<file path="config.mk">
export PLATFORM = asap7
export DESIGN_NAME = scanline_scheduler
export DESIGN_NICKNAME = d
export VERILOG_FILES = /design/src/rtl/scanline_scheduler.sv
export SDC_FILE = /design/constraint.sdc
export NUM_CORES = 1
export LEC_CHECK = 0
export ABC_AREA = 1
export BUFFER_PORTS_ARGS = -buffer_cell BUFx3_ASAP7_75t_R
export CORE_AREA = 0.5 0.5 20.5 20.7
export CORNER = BC
export CTS_CLUSTER_DIAMETER = 15
export DETAILED_ROUTE_END_ITERATION = 8
export DIE_AREA = 0 0 21 21.2
export GPL_TIMING_DRIVEN = 0
export HOLD_SLACK_MARGIN = 10.0
export PLACE_DENSITY = 0.91
export SYNTH_ARGS = -nofsm -noshare
export SYNTH_HDL_FRONTEND = slang
export SYNTH_SLANG_ARGS = --single-unit
</file>
<file path="constraint.sdc">
# times in ps, capacitances in fF
create_clock -name clk -period 1080 [get_ports clk]
set_input_delay 216 -clock clk [delete_from_list [all_inputs] [get_ports clk]]
set_output_delay 216 -clock clk [all_outputs]
set_load 3 [all_outputs]
</file>
<file path="src/rtl/scanline_scheduler.sv">
// Scanline scheduler: walks one triangle's clamped y-range, issuing one fill-engine
// row start per scanline and waiting for the engine's row-complete pulse between rows.
package scanline_scheduler_pkg;
    typedef struct packed {
        logic signed [15:0] x;
        logic signed [15:0] y;
        logic signed [15:0] z;
    } Vertex3D;

    typedef struct packed {
        Vertex3D v0;
        Vertex3D v1;
        Vertex3D v2;
    } Triangle3D;

    typedef struct packed {
        logic [7:0] r;
        logic [7:0] g;
        logic [7:0] b;
    } Color;
endpackage

module scanline_scheduler
    import scanline_scheduler_pkg::*;
#(
    parameter int SCREEN_HEIGHT  = 480,
    parameter int TIMEOUT_CYCLES = 4096,
    parameter int ROWCNT_W       = 10
) (
    input  logic                clk,
    input  logic                rst,
    input  logic                tri_valid,
    output logic                tri_ready,
    input  Triangle3D           tri_in,
    input  Color                rgb_in,
    input  logic signed [15:0]  vy0,
    input  logic signed [15:0]  vy1,
    input  logic signed [15:0]  vy2,
    input  logic                abort,
    output logic                color_en,
    output logic signed [15:0]  height,
    output Triangle3D           ver_out,
    output Color                rgb_out,
    input  logic                data_ready,
    output logic                busy,
    output logic                tri_done,
    output logic [ROWCNT_W-1:0] rows_filled,
    output logic                timeout_err
);

    localparam int                 WD_W    = $clog2(TIMEOUT_CYCLES) + 1;
    localparam logic signed [15:0] Y_LAST  = 16'(SCREEN_HEIGHT - 1);
    localparam logic [WD_W-1:0]    WD_LAST = WD_W'(TIMEOUT_CYCLES - 1);

    typedef enum logic [2:0] {
        IDLE,
        LOAD,
        ISSUE,
        WAIT,
        NEXT,
        DONE
    } state_t;

    state_t                state_reg;
    logic signed [15:0]    ymax_reg;
    logic [WD_W-1:0]       watchdog_reg;
    logic                  abort_pend_reg;

    logic signed [15:0]    vy_in  [3];
    logic signed [15:0]    vy_reg [3];
    logic                  accept;

    logic signed [15:0]    ymin_raw;
    logic signed [15:0]    ymax_raw;
    logic signed [15:0]    ymin_clamp;
    logic signed [15:0]    ymax_clamp;
    logic                  off_screen;

    assign accept   = tri_valid && (state_reg == IDLE);

    assign vy_in[0] = vy0;
    assign vy_in[1] = vy1;
    assign vy_in[2] = vy2;

    // One capture register per vertex; each is only loaded on an accepted handshake.
    generate
        for (genvar gi = 0; gi < 3; gi++) begin : g_vy
            logic signed [15:0] vy_q;

            always_ff @(posedge clk) begin
                if (rst) begin
                    vy_q <= '0;
                end else if (accept) begin
                    vy_q <= vy_in[gi];
                end
            end

            assign vy_reg[gi] = vy_q;
        end
    endgenerate

    always_comb begin
        ymin_raw = vy_reg[0];
        ymax_raw = vy_reg[0];
        for (int i = 1; i < 3; i++) begin
            if (vy_reg[i] < ymin_raw) begin
                ymin_raw = vy_reg[i];
            end
            if (vy_reg[i] > ymax_raw) begin
                ymax_raw = vy_reg[i];
            end
        end
    end

    // Off-screen is judged on the raw extremes; clamping only trims partially visible spans.
    assign ymin_clamp = (ymin_raw < 16'sd0) ? 16'sd0 : ymin_raw;
    assign ymax_clamp = (ymax_raw > Y_LAST) ? Y_LAST : ymax_raw;
    assign off_screen = (ymax_raw < 16'sd0) || (ymin_raw > Y_LAST);

    always_ff @(posedge clk) begin
        if (rst) begin
            state_reg      <= IDLE;
            ymax_reg       <= '0;
            watchdog_reg   <= '0;
            abort_pend_reg <= 1'b0;
            height         <= '0;
            ver_out        <= '0;
            rgb_out        <= '0;
            rows_filled    <= '0;
            timeout_err    <= 1'b0;
        end else begin
            if (state_reg != IDLE) begin
                abort_pend_reg <= abort_pend_reg || abort;
            end

            case (state_reg)
                IDLE: begin
                    if (tri_valid) begin
                        ver_out     <= tri_in;
                        rgb_out     <= rgb_in;
                        rows_filled <= '0;
                        timeout_err <= 1'b0;
                        state_reg   <= LOAD;
                    end
                end

                LOAD: begin
                    ymax_reg <= ymax_clamp;
                    if (off_screen || abort) begin
                        state_reg <= DONE;
                    end else begin
                        height    <= ymin_clamp;
                        state_reg <= ISSUE;
                    end
                end

                ISSUE: begin
                    watchdog_reg <= '0;
                    state_reg    <= WAIT;
                end

                WAIT: begin
                    // A row completion in the same cycle as expiry still counts as success.
                    if (data_ready) begin
                        if (rows_filled != '1) begin
                            rows_filled <= rows_filled + 1'b1;
                        end
                        state_reg <= NEXT;
                    end else if (watchdog_reg == WD_LAST) begin
                        timeout_err <= 1'b1;
                        state_reg   <= DONE;
                    end else begin
                        watchdog_reg <= watchdog_reg + 1'b1;
                    end
                end

                NEXT: begin
                    if (abort_pend_reg || (height == ymax_reg)) begin
                        state_reg <= DONE;
                    end else begin
                        height    <= height + 16'sd1;
                        state_reg <= ISSUE;
                    end
                end

                DONE: begin
                    abort_pend_reg <= 1'b0;
                    state_reg      <= IDLE;
                end

                default: begin
                    state_reg <= IDLE;
                end
            endcase
        end
    end

    assign tri_ready = (state_reg == IDLE);
    assign busy      = (state_reg != IDLE);
    assign color_en  = (state_reg == ISSUE);
    assign tri_done  = (state_reg == DONE);

endmodule

</file>
==> impl_results.md, run 1 <==
- Biggest area contributors in the synthesized netlist: DFFHQNx1_ASAP7_75t_R 34%, NAND2x1_ASAP7_75t_R 16%, OA211x2_ASAP7_75t_R 12%
- Arrival time at the worst endpoint: 615 ps
- Overall die width: 21 um
- Nets: 2667
- Worst hold endpoint: watchdog_reg[12]
- Initial DRC Count: 316
- Synthesized area per cell: 0.118 sq um
- Unique cell type count in the Yosys netlist: 33
- Fraction of layout instances using a drive strength above 1: 0.398
- Library cell contributing the largest single delay on the critical path: DFFHQNx1_ASAP7_75t_R
- Drt first pass iters: 4
- Clock insertion delay at the later pin of the skew report: 75 ps
- Final period utilization: 0.514
- Total die area: 445 sq um
- Worst VDD drop: 4.43 mV
- Top cell family by delay on the critical path: buffers and inverters
- CTS H-tree depth: 2
- Total leakage power: 186 nW
- RSZ-0062 raised after global routing: false
- Skew final: 5.35 ps
- Layout overhead on the synthesized area: 21.2%
- DRC violation count after routing: 0
- PostCTS Resize Cnt: 0
- Maximum clock frequency: 1800 MHz
- Startpoint of the most critical hold path: watchdog_reg[12]
- Flops & latches, synth: 276
- Netlist area before placement: 236 sq um
- Worst reg2reg setup slack: 525 ps
- Per-cell via count in the routed design: 7.19
- Worst Path Buf+Inv: 9
- Minimum clock period after layout: 555 ps
- Register area: 80.5 sq um
- First-pass GRT wire length: 9320 um
- Post-synthesis cell type with the largest combined area: DFFHQNx1_ASAP7_75t_R
- Starting density of the core: 0.593
- Minimum setup slack after placement: 538 ps
- Post-CTS repair timing setup buffer count: 0
- Most frequent CP cell: AOI21x1_ASAP7_75t_R
- DR WL/cell: 2.33 um
- Worst Max-Slew Pin Slew: 79.4 ps
- Total of max-cap violations: 0
- Vias after detailed routing: 18800
- Placeable core region: 398 sq um
- Y dimension of the die: 21.2 um
- Capturing point of the worst reg2reg path: height[8]
- Final Max Tran Viols: 0
- Placed wire-length estimate after detailed placement: 4960 um
- DRT antenna net count: 0
- Mapped Nets: 2213
- Outcome: complete, no violations
- Power Dens Cells: 10800 mW/mm^2
- CTS Sinks: 276
- Setup ws final: 525 ps
- Longest individual stage delay on the worst path: 54 ps
- IO Port Bufs: 418
- Clock tree buffer depth: 3
- Count of pins on the block boundary: 420
- Launch point of the worst reg-to-reg path: g_vy[0].vy_q[12]
- Remaining max-slew budget at the tightest pin: 0.752
- Final antenna diode count: 0
- Std cell rows: 74
- Aggregate global-route resource usage: 0.165
- Most frequent cell after synthesis: NAND2x1_ASAP7_75t_R
- CTS Buf Count: 34
- Count of endpoints failing setup in the final report: 0
- Prevailing post-synth register cell: DFFHQNx1_ASAP7_75t_R
- GR Overflow Total: 0
- Yosys Warn Count: 1
- Critical Path End Type: register
- CTS tree: done
- Fraction of post-synthesis cell area in the top cell type by area: 0.341
- Ys async rst share: 0
- Number of flip-flops under the largest register name: 144
- Top flop regs: ver_out: 144 flops, g_vy.vy_q: 48 flops, rgb_out: 24 flops
- Via count of the first global-routing pass: 18300
- Hold-fix buffers, CTS: 0
- Classification of the worst-slack hold path: reg -> reg
- Kind of critical path: reg -> reg
- Setup TNS: 0 ps
- Final GP Congestion: 0.637
- Clock-pin transition on the worst setup and hold timing paths: 12 ps
- Worst-path fanout max: 10
- Worst reg-to-reg path cell count: 30
- Required time of the critical path: 1140 ps
- Filler cell count: 1891
- Pin count of the biggest net entering global routing: 13
- Sequential share of the synthesized area: 0.341
- Area occupied by multi-input gates: 130 sq um
- Hold depth: 2
- Top cells by count, synth: 419 x NAND2x1_ASAP7_75t_R, 307 x INVx1_ASAP7_75t_R, 276 x DFFHQNx1_ASAP7_75t_R
- Worst setup SP type: register
- Count of final hold-check violations: 0
- Largest register by flop count: ver_out
- Routed Wire Length: 6110 um
- Post-synthesis cell count: 1992
- Root Driver: BUFx4_ASAP7_75t_R
-- worst max path at each step --
stage                     startpoint           end  slack (ps)  depth (start not counted)
CTS                 g_vy[1].vy_q[15]    height[11]         535                         28
finish              g_vy[0].vy_q[12]     height[8]         525                         30
global route        g_vy[1].vy_q[15]    height[11]         505                         28
floorplan           g_vy[0].vy_q[12]  ymax_reg[13]         587                         28
global placement    g_vy[1].vy_q[15]  state_reg[1]         544                         28
detailed placement  g_vy[0].vy_q[12]  state_reg[1]         538                         30
-- per-layer routing --
layer  wire [um]  GRT usage  up-vias
M3          2960      0.336     1312
M2          1880      0.322     9843
M1             -          -     7294
M5           390     0.0633        4
M7             0          0        -
M4           870     0.0853      373
M6             1          0        0
-- per-stage QoR --
stage	instance area (sq um)	hold slack, ps	std cells	power (mW)	utilization
floorplan	236	43.0	1992	2.39	-
global placement	277	44.8	2558	2.72	0.695
detailed placement	277	44.9	2558	2.75	0.695
CTS	286	45.5	2619	3.09	0.718
global route	286	47.7	2619	3.19	0.718
finish	286	46.1	2619	3.10	0.718
-- worst min-delay path: stages (launching register included) --
cell                  delay [ps]
DFFHQNx1_ASAP7_75t_R          38
INVx1_ASAP7_75t_R              8
AND3x1_ASAP7_75t_R            12
-- cell usage in the layout (no fill, tap or decap), drive strengths merged, types with 17 or more instances in the layout --
master / count
BUF: 622
NAND2: 425
INV: 322
DFFHQN: 276
OA211: 233
NOR2: 160
OAI21: 101
AOI21: 94
XOR2: 42
AO21: 41
AND3: 33
AND2: 33
NAND3: 23
AO32: 17
-- layout make-up --
type	count	share of cell area
Multi-Input combinational cell	1250	0.454
Sequential cell	276	0.282
Timing Repair Buffer	418	0.128
Inverter	319	0.0495
Buffer	147	0.0406
Clock buffer	57	0.0296
Tap cell	148	0.0151
Clock inverter	4	0.00214
-- where the power goes --
part / internal [mW] / switching (mW)
sequential: 0.611 / 0.0898
clock: 0.196 / 0.149
combinational: 0.807 / 1.25
total: 1.61 / 1.49
-- cells by family (layout without fill, tap and decap cells) --
kind of cell	Yosys count	count (layout)	share of synthesized area
AOI/OAI and AO/OA	503	503	0.244
buffers and inverters	466	945	0.109
DFF	276	276	0.341
xor gates and xnor gates	54	54	0.0370
and+or+nand+nor	693	693	0.269
Note: power is estimated with default switching activity, not from simulation.
==> run 2: changes to the inputs <==
==> config.mk (replaced) <==
export PLATFORM = asap7
export DESIGN_NAME = scanline_scheduler
export DESIGN_NICKNAME = d
export VERILOG_FILES = /design/src/rtl/scanline_scheduler.sv
export SDC_FILE = /design/constraint.sdc
export NUM_CORES = 1
export LEC_CHECK = 0
export ABC_AREA = 0
export BUFFER_PORTS_ARGS = -buffer_cell BUFx3_ASAP7_75t_R
export CORE_AREA = 0.5 0.5 20.4 20.6
export CORNER = BC
export CTS_CLUSTER_DIAMETER = 15
export DETAILED_ROUTE_END_ITERATION = 8
export DIE_AREA = 0 0 20.9 21.1
export GPL_TIMING_DRIVEN = 0
export HOLD_SLACK_MARGIN = 10.0
export PLACE_DENSITY = 0.86
export SYNTH_ARGS = -nofsm -noshare
export SYNTH_HDL_FRONTEND = slang
export SYNTH_SLANG_ARGS = --single-unit
==> constraint.sdc (replaced) <==
# times in ps, capacitances in fF
create_clock -name clk -period 550 [get_ports clk]
set_input_delay 110 -clock clk [delete_from_list [all_inputs] [get_ports clk]]
set_output_delay 110 -clock clk [all_outputs]
set_load 3 [all_outputs]
==> run 2 against run 1 <==
Effect of this change: sequential share of layout area up 2.5 points; non-clock buffer count shrank 15; critical path depth fell by 13; power up 62%; global-route usage fell by 1.1 points; wire length down 5.4%; worst setup slack lost 470 ps; final area decreased by 8.1%; critical endpoint is now ymax_reg[5].
==> impl_results.md, run 2 <==
- DR WL/cell: 2.46 um
- Top flop regs: ver_out: 144 flops, g_vy.vy_q: 48 flops, rgb_out: 24 flops
- Final Max Tran Viols: 0
- Remaining max-slew budget at the tightest pin: 0.795
- Area of all placed cells without fillers: 263 sq um
- Worst reg-to-reg path cell count: 17
- Startpoint of the most critical hold path: abort_pend_reg
- Std cell rows: 74
- Prevailing post-synth register cell: DFFHQNx1_ASAP7_75t_R
- CTS Buf Count: 34
- Post-synthesis cell count: 1734
- Placeable core region: 396 sq um
- Overall die width: 20.9 um
- Hold-fix buffers, CTS: 0
- Total of max-cap violations: 0
- Worst hold endpoint: abort_pend_reg
- Final GP Congestion: 0.636
- Y dimension of the die: 21.1 um
- Critical Path End Type: register
- Ys async rst share: 0
- Drt first pass iters: 4
- Placed wire-length estimate after detailed placement: 4620 um
- Fraction of post-synthesis cell area in the top cell type by area: 0.377
- Skew final: 5.43 ps
- Maximum clock frequency: 2010 MHz
- Count of final hold-check violations: 0
- Post-synthesis cell type with the largest combined area: DFFHQNx1_ASAP7_75t_R
- Clock tree buffer depth: 3
- Setup TNS: 0 ps
- Fraction of layout instances using a drive strength above 1: 0.549
- Unique cell type count in the Yosys netlist: 44
- Via count of the first global-routing pass: 17000
- Worst hold slack across all endpoints: 42.4 ps
- Largest register by flop count: ver_out
- Kind of critical path: reg -> reg
- Flops & latches, synth: 276
- Launch point of the worst reg-to-reg path: g_vy[0].vy_q[13]
- Worst-path fanout max: 10
- Post-layout instance count excluding filler cells: 2354
- Root Driver: BUFx4_ASAP7_75t_R
- Routed Wire Length: 5780 um
- Per-cell via count in the routed design: 7.76
- Worst VDD drop: 6.38 mV
- Clock insertion delay at the later pin of the skew report: 73 ps
- Minimum clock period after layout: 498 ps
- PostCTS Resize Cnt: 0
- Power Dens Cells: 19100 mW/mm^2
- Sequential share of the synthesized area: 0.377
- Vias after detailed routing: 18300
- Aggregate global-route resource usage: 0.154
- Number of placed instances, taps included: 2300
- Layout overhead on the synthesized area: 22.9%
- Setup ws final: 52.3 ps
- Starting density of the core: 0.540
- Classification of the worst-slack hold path: reg -> reg
- DRT antenna net count: 0
- Number of flip-flops under the largest register name: 144
- IO Port Bufs: 418
- Worst reg2reg setup slack: 52 ps
- Total die area: 441 sq um
- GR Overflow Total: 0
- Most frequent cell after synthesis: INVx1_ASAP7_75t_R
- Required time of the critical path: 612 ps
- Minimum setup slack after placement: 60.1 ps
- Worst setup SP type: register
- Post-CTS repair timing setup buffer count: 0
- Netlist area before placement: 214 sq um
- DRC violation count after routing: 0
- CTS Sinks: 276
- Synthesized area per cell: 0.123 sq um
- Count of endpoints failing setup in the final report: 0
- Cell area after placement: 255 sq um
- CTS tree: done
- Commonest non-fill, non-tap cell in the layout: BUFx3_ASAP7_75t_R
- Final antenna diode count: 0
- Arrival time at the worst endpoint: 559 ps
- Hold depth: 1
- Nets: 2409
- Commonest non-fill, non-tap cells in the layout: 422 x BUFx3_ASAP7_75t_R, 278 x INVx1_ASAP7_75t_R, 276 x DFFHQNx1_ASAP7_75t_R
- CTS H-tree depth: 2
- Total leakage power: 178 nW
- Final core utilization: 0.663
- Count of pins on the block boundary: 420
- Biggest area contributors in the synthesized netlist: DFFHQNx1_ASAP7_75t_R 38%, OA211x2_ASAP7_75t_R 13%, OR2x2_ASAP7_75t_R 9.7%
- Clock-pin transition on the worst setup and hold timing paths: 13 ps
- Total design power: 5.01 mW
- Worst Max-Slew Pin Slew: 65.6 ps
- Outcome: complete, no violations
- Capturing point of the worst reg2reg path: ymax_reg[5]
- Mapped Nets: 1955
- Filler cell count: 2052
- Initial DRC Count: 399
- RSZ-0062 raised after global routing: false
- Top cells by count, synth: 278 x INVx1_ASAP7_75t_R, 276 x DFFHQNx1_ASAP7_75t_R, 238 x OR2x2_ASAP7_75t_R
- Final period utilization: 0.905
- Yosys Warn Count: 1
- First-pass GRT wire length: 8730 um
- Pin count of the biggest net entering global routing: 12
[run 2: cell count changes after synthesis, sizes merged, moves of 21 or more]
cell / delta
NAND2: -346
INV: -41
AO221: +22
AND4: +21
XOR2: -29
OR2: +230
NAND3: -23
OA21: +50
AO21: +37
OAI21: -83
NOR2: -133
AOI21: -66
OR3: +46
[run 2: kinds of logic after synthesis]
| kind of cell | after synthesis | synth area share |
|---|---|---|
| xor gates and xnor gates | 29 | 0.0219 |
| adders and majority gates | 12 | 0.00737 |
| AOI/OAI and AO/OA | 513 | 0.283 |
| buffers and inverters | 410 | 0.104 |
| and+or+nand+nor | 494 | 0.207 |
| DFF | 276 | 0.377 |
[run 2: worst max-delay path by stage]
stage                           from     endpoint  slack [ps]  cells after the start
global route        g_vy[0].vy_q[13]  ymax_reg[5]          48                     17
global placement    g_vy[0].vy_q[13]  ymax_reg[5]          64                     17
finish              g_vy[0].vy_q[13]  ymax_reg[5]          52                     17
detailed placement  g_vy[0].vy_q[13]  ymax_reg[5]          60                     17
CTS                 g_vy[0].vy_q[13]  ymax_reg[5]          61                     17
floorplan           g_vy[0].vy_q[13]  ymax_reg[5]          99                     18
[run 2: per-layer routing]
layer | vias to the layer above | routed length, um | track usage
M2 | 9432 | 1850 | 0.327
M6 | 2 | 0 | 0
M1 | 6814 | - | -
M3 | 1674 | 2690 | 0.306
M7 | - | 0 | 0
M5 | 6 | 328 | 0.0524
M4 | 349 | 911 | 0.0714
[run 2: final cells by class]
cell class	instances	area (sq um)	area share
plain buffers	132	10.1	0.0383
clock buffers	52	7.81	0.0298
clock inverters	2	0.190	0.000722
inverters	278	12.2	0.0463
multi-input cells	1048	111	0.423
flip-flops and latches	276	80.5	0.306
well taps	148	4.32	0.0164
repair buffers	418	36.6	0.139
[run 2: worst max-delay path, cell delays in order (launching register included)]
cell	delay, ps
DFFHQNx1_ASAP7_75t_R	53
XNOR2x2_ASAP7_75t_R	30
OA211x2_ASAP7_75t_R	26
OA211x2_ASAP7_75t_R	29
AO21x2_ASAP7_75t_R	28
AO22x2_ASAP7_75t_R	29
BUFx6f_ASAP7_75t_R	20
NAND2x1_ASAP7_75t_R	23
BUFx3_ASAP7_75t_R	27
AO21x1_ASAP7_75t_R	24
AOI221x1_ASAP7_75t_R	24
OA211x2_ASAP7_75t_R	38
AO211x2_ASAP7_75t_R	26
BUFx2_ASAP7_75t_R	27
AO21x1_ASAP7_75t_R	20
OAI21x1_ASAP7_75t_R	7
AND5x1_ASAP7_75t_R	31
OA21x2_ASAP7_75t_R	17
[run 2: power by group]
part	switching (mW)	total (mW)	internal, mW
registers	0.119	1.27	1.15
clock network	0.277	0.634	0.356
logic	1.60	3.11	1.52
==> run 3: changes to the inputs <==
--- a/config.mk
+++ b/config.mk
@@ -7,11 +7,13 @@
 export LEC_CHECK = 0
 export ABC_AREA = 0
 export BUFFER_PORTS_ARGS = -buffer_cell BUFx3_ASAP7_75t_R
-export CORE_AREA = 0.5 0.5 20.4 20.6
+export CELL_PAD_IN_SITES_DETAIL_PLACEMENT = 1
+export CELL_PAD_IN_SITES_GLOBAL_PLACEMENT = 1
+export CORE_AREA = 0.5 0.5 23.2 23.4
 export CORNER = BC
 export CTS_CLUSTER_DIAMETER = 15
 export DETAILED_ROUTE_END_ITERATION = 8
-export DIE_AREA = 0 0 20.9 21.1
+export DIE_AREA = 0 0 23.7 23.9
 export GPL_TIMING_DRIVEN = 0
 export HOLD_SLACK_MARGIN = 10.0
 export PLACE_DENSITY = 0.86
==> run 3 against run 2 <==
Effect of this change: sequential power is essentially flat; sequential cell count is the same; via count shrank 1.0%; clock skew grew 3.0 ps; non-clock buffer count is the same; critical path depth is the same; critical path type unchanged; largest cell class unchanged.
==> impl_results.md, run 3 (synthesis results as in run 2) <==
- Outcome: complete, no violations
- Drt first pass iters: 4
- CTS Sinks: 276
- Worst-path fanout max: 10
- Total leakage power: 178 nW
- CTS Buf Count: 17
- Overall die width: 23.7 um
- Vias after detailed routing: 18100
- Via count of the first global-routing pass: 17600
- RSZ-0062 raised after global routing: false
- Area of all placed cells without fillers: 263 sq um
- Setup ws final: 52.6 ps
- Routed Wire Length: 6430 um
- Skew final: 8.44 ps
- Per-cell via count in the routed design: 7.70
- CTS tree: done
- Total internal power: 3.01 mW
- GR Overflow Total: 0
- PostCTS Resize Cnt: 0
- Largest register by flop count: ver_out
- Switching power share of the total: 0.402
- Pin count of the biggest net entering global routing: 24
- Nets: 2392
- DRC violation count after routing: 0
- Classification of the worst-slack hold path: reg -> reg
- Required time of the critical path: 602 ps
- Count of final hold-check violations: 0
- Std cell rows: 84
- Power Dens Cells: 19100 mW/mm^2
- Placed wire-length estimate after detailed placement: 5140 um
- First-pass GRT wire length: 9550 um
- Aggregate global-route resource usage: 0.134
- Final antenna diode count: 0
- Total of max-cap violations: 0
- Minimum setup slack after placement: 61.2 ps
- Post-CTS repair timing setup buffer count: 0
- Count of pins on the block boundary: 420
- Layout overhead on the synthesized area: 22.9%
- IO Port Bufs: 418
- Setup TNS: 0 ps
- Top layer in use: M6
- Final Max Tran Viols: 0
- Arrival time at the worst endpoint: 550 ps
- Commonest non-fill, non-tap cells in the layout: 422 x BUFx3_ASAP7_75t_R, 278 x INVx1_ASAP7_75t_R, 276 x DFFHQNx1_ASAP7_75t_R
- Final core utilization: 0.512
- Share of total power in the clock network: 0.125
- Sum of M4 wire segment lengths after detailed routing: 848 um
- M2 Wirelength: 2190 um
- Y dimension of the die: 23.9 um
- Cell area after placement: 255 sq um
- Root Driver: BUFx8_ASAP7_75t_R
- Final period utilization: 0.904
- Commonest non-fill, non-tap cell in the layout: BUFx3_ASAP7_75t_R
- Starting density of the core: 0.416
- Hold-fix buffers, CTS: 0
- Clock-pin transition on the worst setup and hold timing paths: 14 ps
- Count of endpoints failing setup in the final report: 0
- Final GP Congestion: 0.621
- DRT antenna net count: 0
- Clock insertion delay at the later pin of the skew report: 69 ps
- WL M3: 3070 um
- Total die area: 566 sq um
- Net switching power: 2.02 mW
- Worst VDD drop: 5.06 mV
- Worst Max-Slew Pin Slew: 67.6 ps
- CTS H-tree depth: 1
- Sequential group share of total power: 0.253
- Minimum clock period after layout: 497 ps
- Critical Path End Type: register
- Maximum clock frequency: 2010 MHz
- Kind of critical path: reg -> reg
- Placeable core region: 513 sq um
- Number of flip-flops under the largest register name: 144
- Total design power: 5.02 mW
- Top flop regs: ver_out: 144 flops, g_vy.vy_q: 48 flops, rgb_out: 24 flops
- Clock tree buffer depth: 3
- Worst setup SP type: register
- Fraction of layout instances using a drive strength above 1: 0.544
- Relative contribution of combinational cells to total power: 0.623
- Initial DRC Count: 411
- Remaining max-slew budget at the tightest pin: 0.789
- DR WL/cell: 2.74 um
-- run 3: changes by cell type in the layout (fill, tap and decap cells not counted), sizes merged --
cell     previous run  this run
INV               280       279
BUF               602       575
CKINVDC             0         2
-- run 3: path summary, 6_finish.rpt --
path / start / end / slack [ps] / depth (start not counted)
setup reg to reg: g_vy[0].vy_q[13] / ymax_reg[11] / 53 / 17
hold / removal: abort_pend_reg / abort_pend_reg / 43 / 1
hold reg to reg: abort_pend_reg / abort_pend_reg / 43 / 1
setup / recovery: g_vy[0].vy_q[13] / ymax_reg[11] / 53 / 17
-- run 3: metrics by stage --
| stage | instances | hold slack (ps) |
|---|---|---|
| global route | 2348 | 43.9 |
| floorplan | 1734 | 39.2 |
| detailed placement | 2320 | 42.1 |
| finish | 2348 | 42.6 |
| global placement | 2320 | 42.4 |
| CTS | 2348 | 43.2 |
-- run 3: power groups by stage --
| stage | Clock [mW] | Combinational [mW] | Sequential (mW) |
|---|---|---|---|
| floorplan | 0 | 2.47 | 1.27 |
| global placement | 0 | 3.07 | 1.29 |
| detailed placement | 0 | 3.10 | 1.29 |
| global route | 0.651 | 3.24 | 1.28 |
| finish | 0.627 | 3.13 | 1.27 |
| CTS | 0.631 | 3.11 | 1.27 |
-- run 3: area by class of cell --
type / instances / area [sq um]
flip-flops and latches: 276 / 80.5
repair buffers: 418 / 36.6
clock buffers: 25 / 6.62
plain buffers: 132 / 10.1
clock inverters: 3 / 0.787
well taps: 168 / 4.90
fillers: 3620 / 251
multi-input cells: 1048 / 111
inverters: 278 / 12.2
-- run 3: critical path: stages, from the launching register on --
cell and delay [ps]:
DFFHQNx1_ASAP7_75t_R 54, XNOR2x2_ASAP7_75t_R 30, OA211x2_ASAP7_75t_R 26, OA211x2_ASAP7_75t_R 29, AO21x2_ASAP7_75t_R 27, AO22x2_ASAP7_75t_R 30
BUFx6f_ASAP7_75t_R 20, NAND2x1_ASAP7_75t_R 23, BUFx3_ASAP7_75t_R 26, AO21x1_ASAP7_75t_R 22, AOI221x1_ASAP7_75t_R 22, OA211x2_ASAP7_75t_R 38
AO211x2_ASAP7_75t_R 26, BUFx2_ASAP7_75t_R 27, AND2x2_ASAP7_75t_R 20, OR3x1_ASAP7_75t_R 22, AO21x1_ASAP7_75t_R 18, AOI21x1_ASAP7_75t_R 9
-- run 3: metal layers --
layer,track usage,vias to the layer above
M5,0.0338,2
M6,0,0
M1,-,6771
M7,0,-
M4,0.0616,308
M3,0.278,1262
M2,0.277,9747
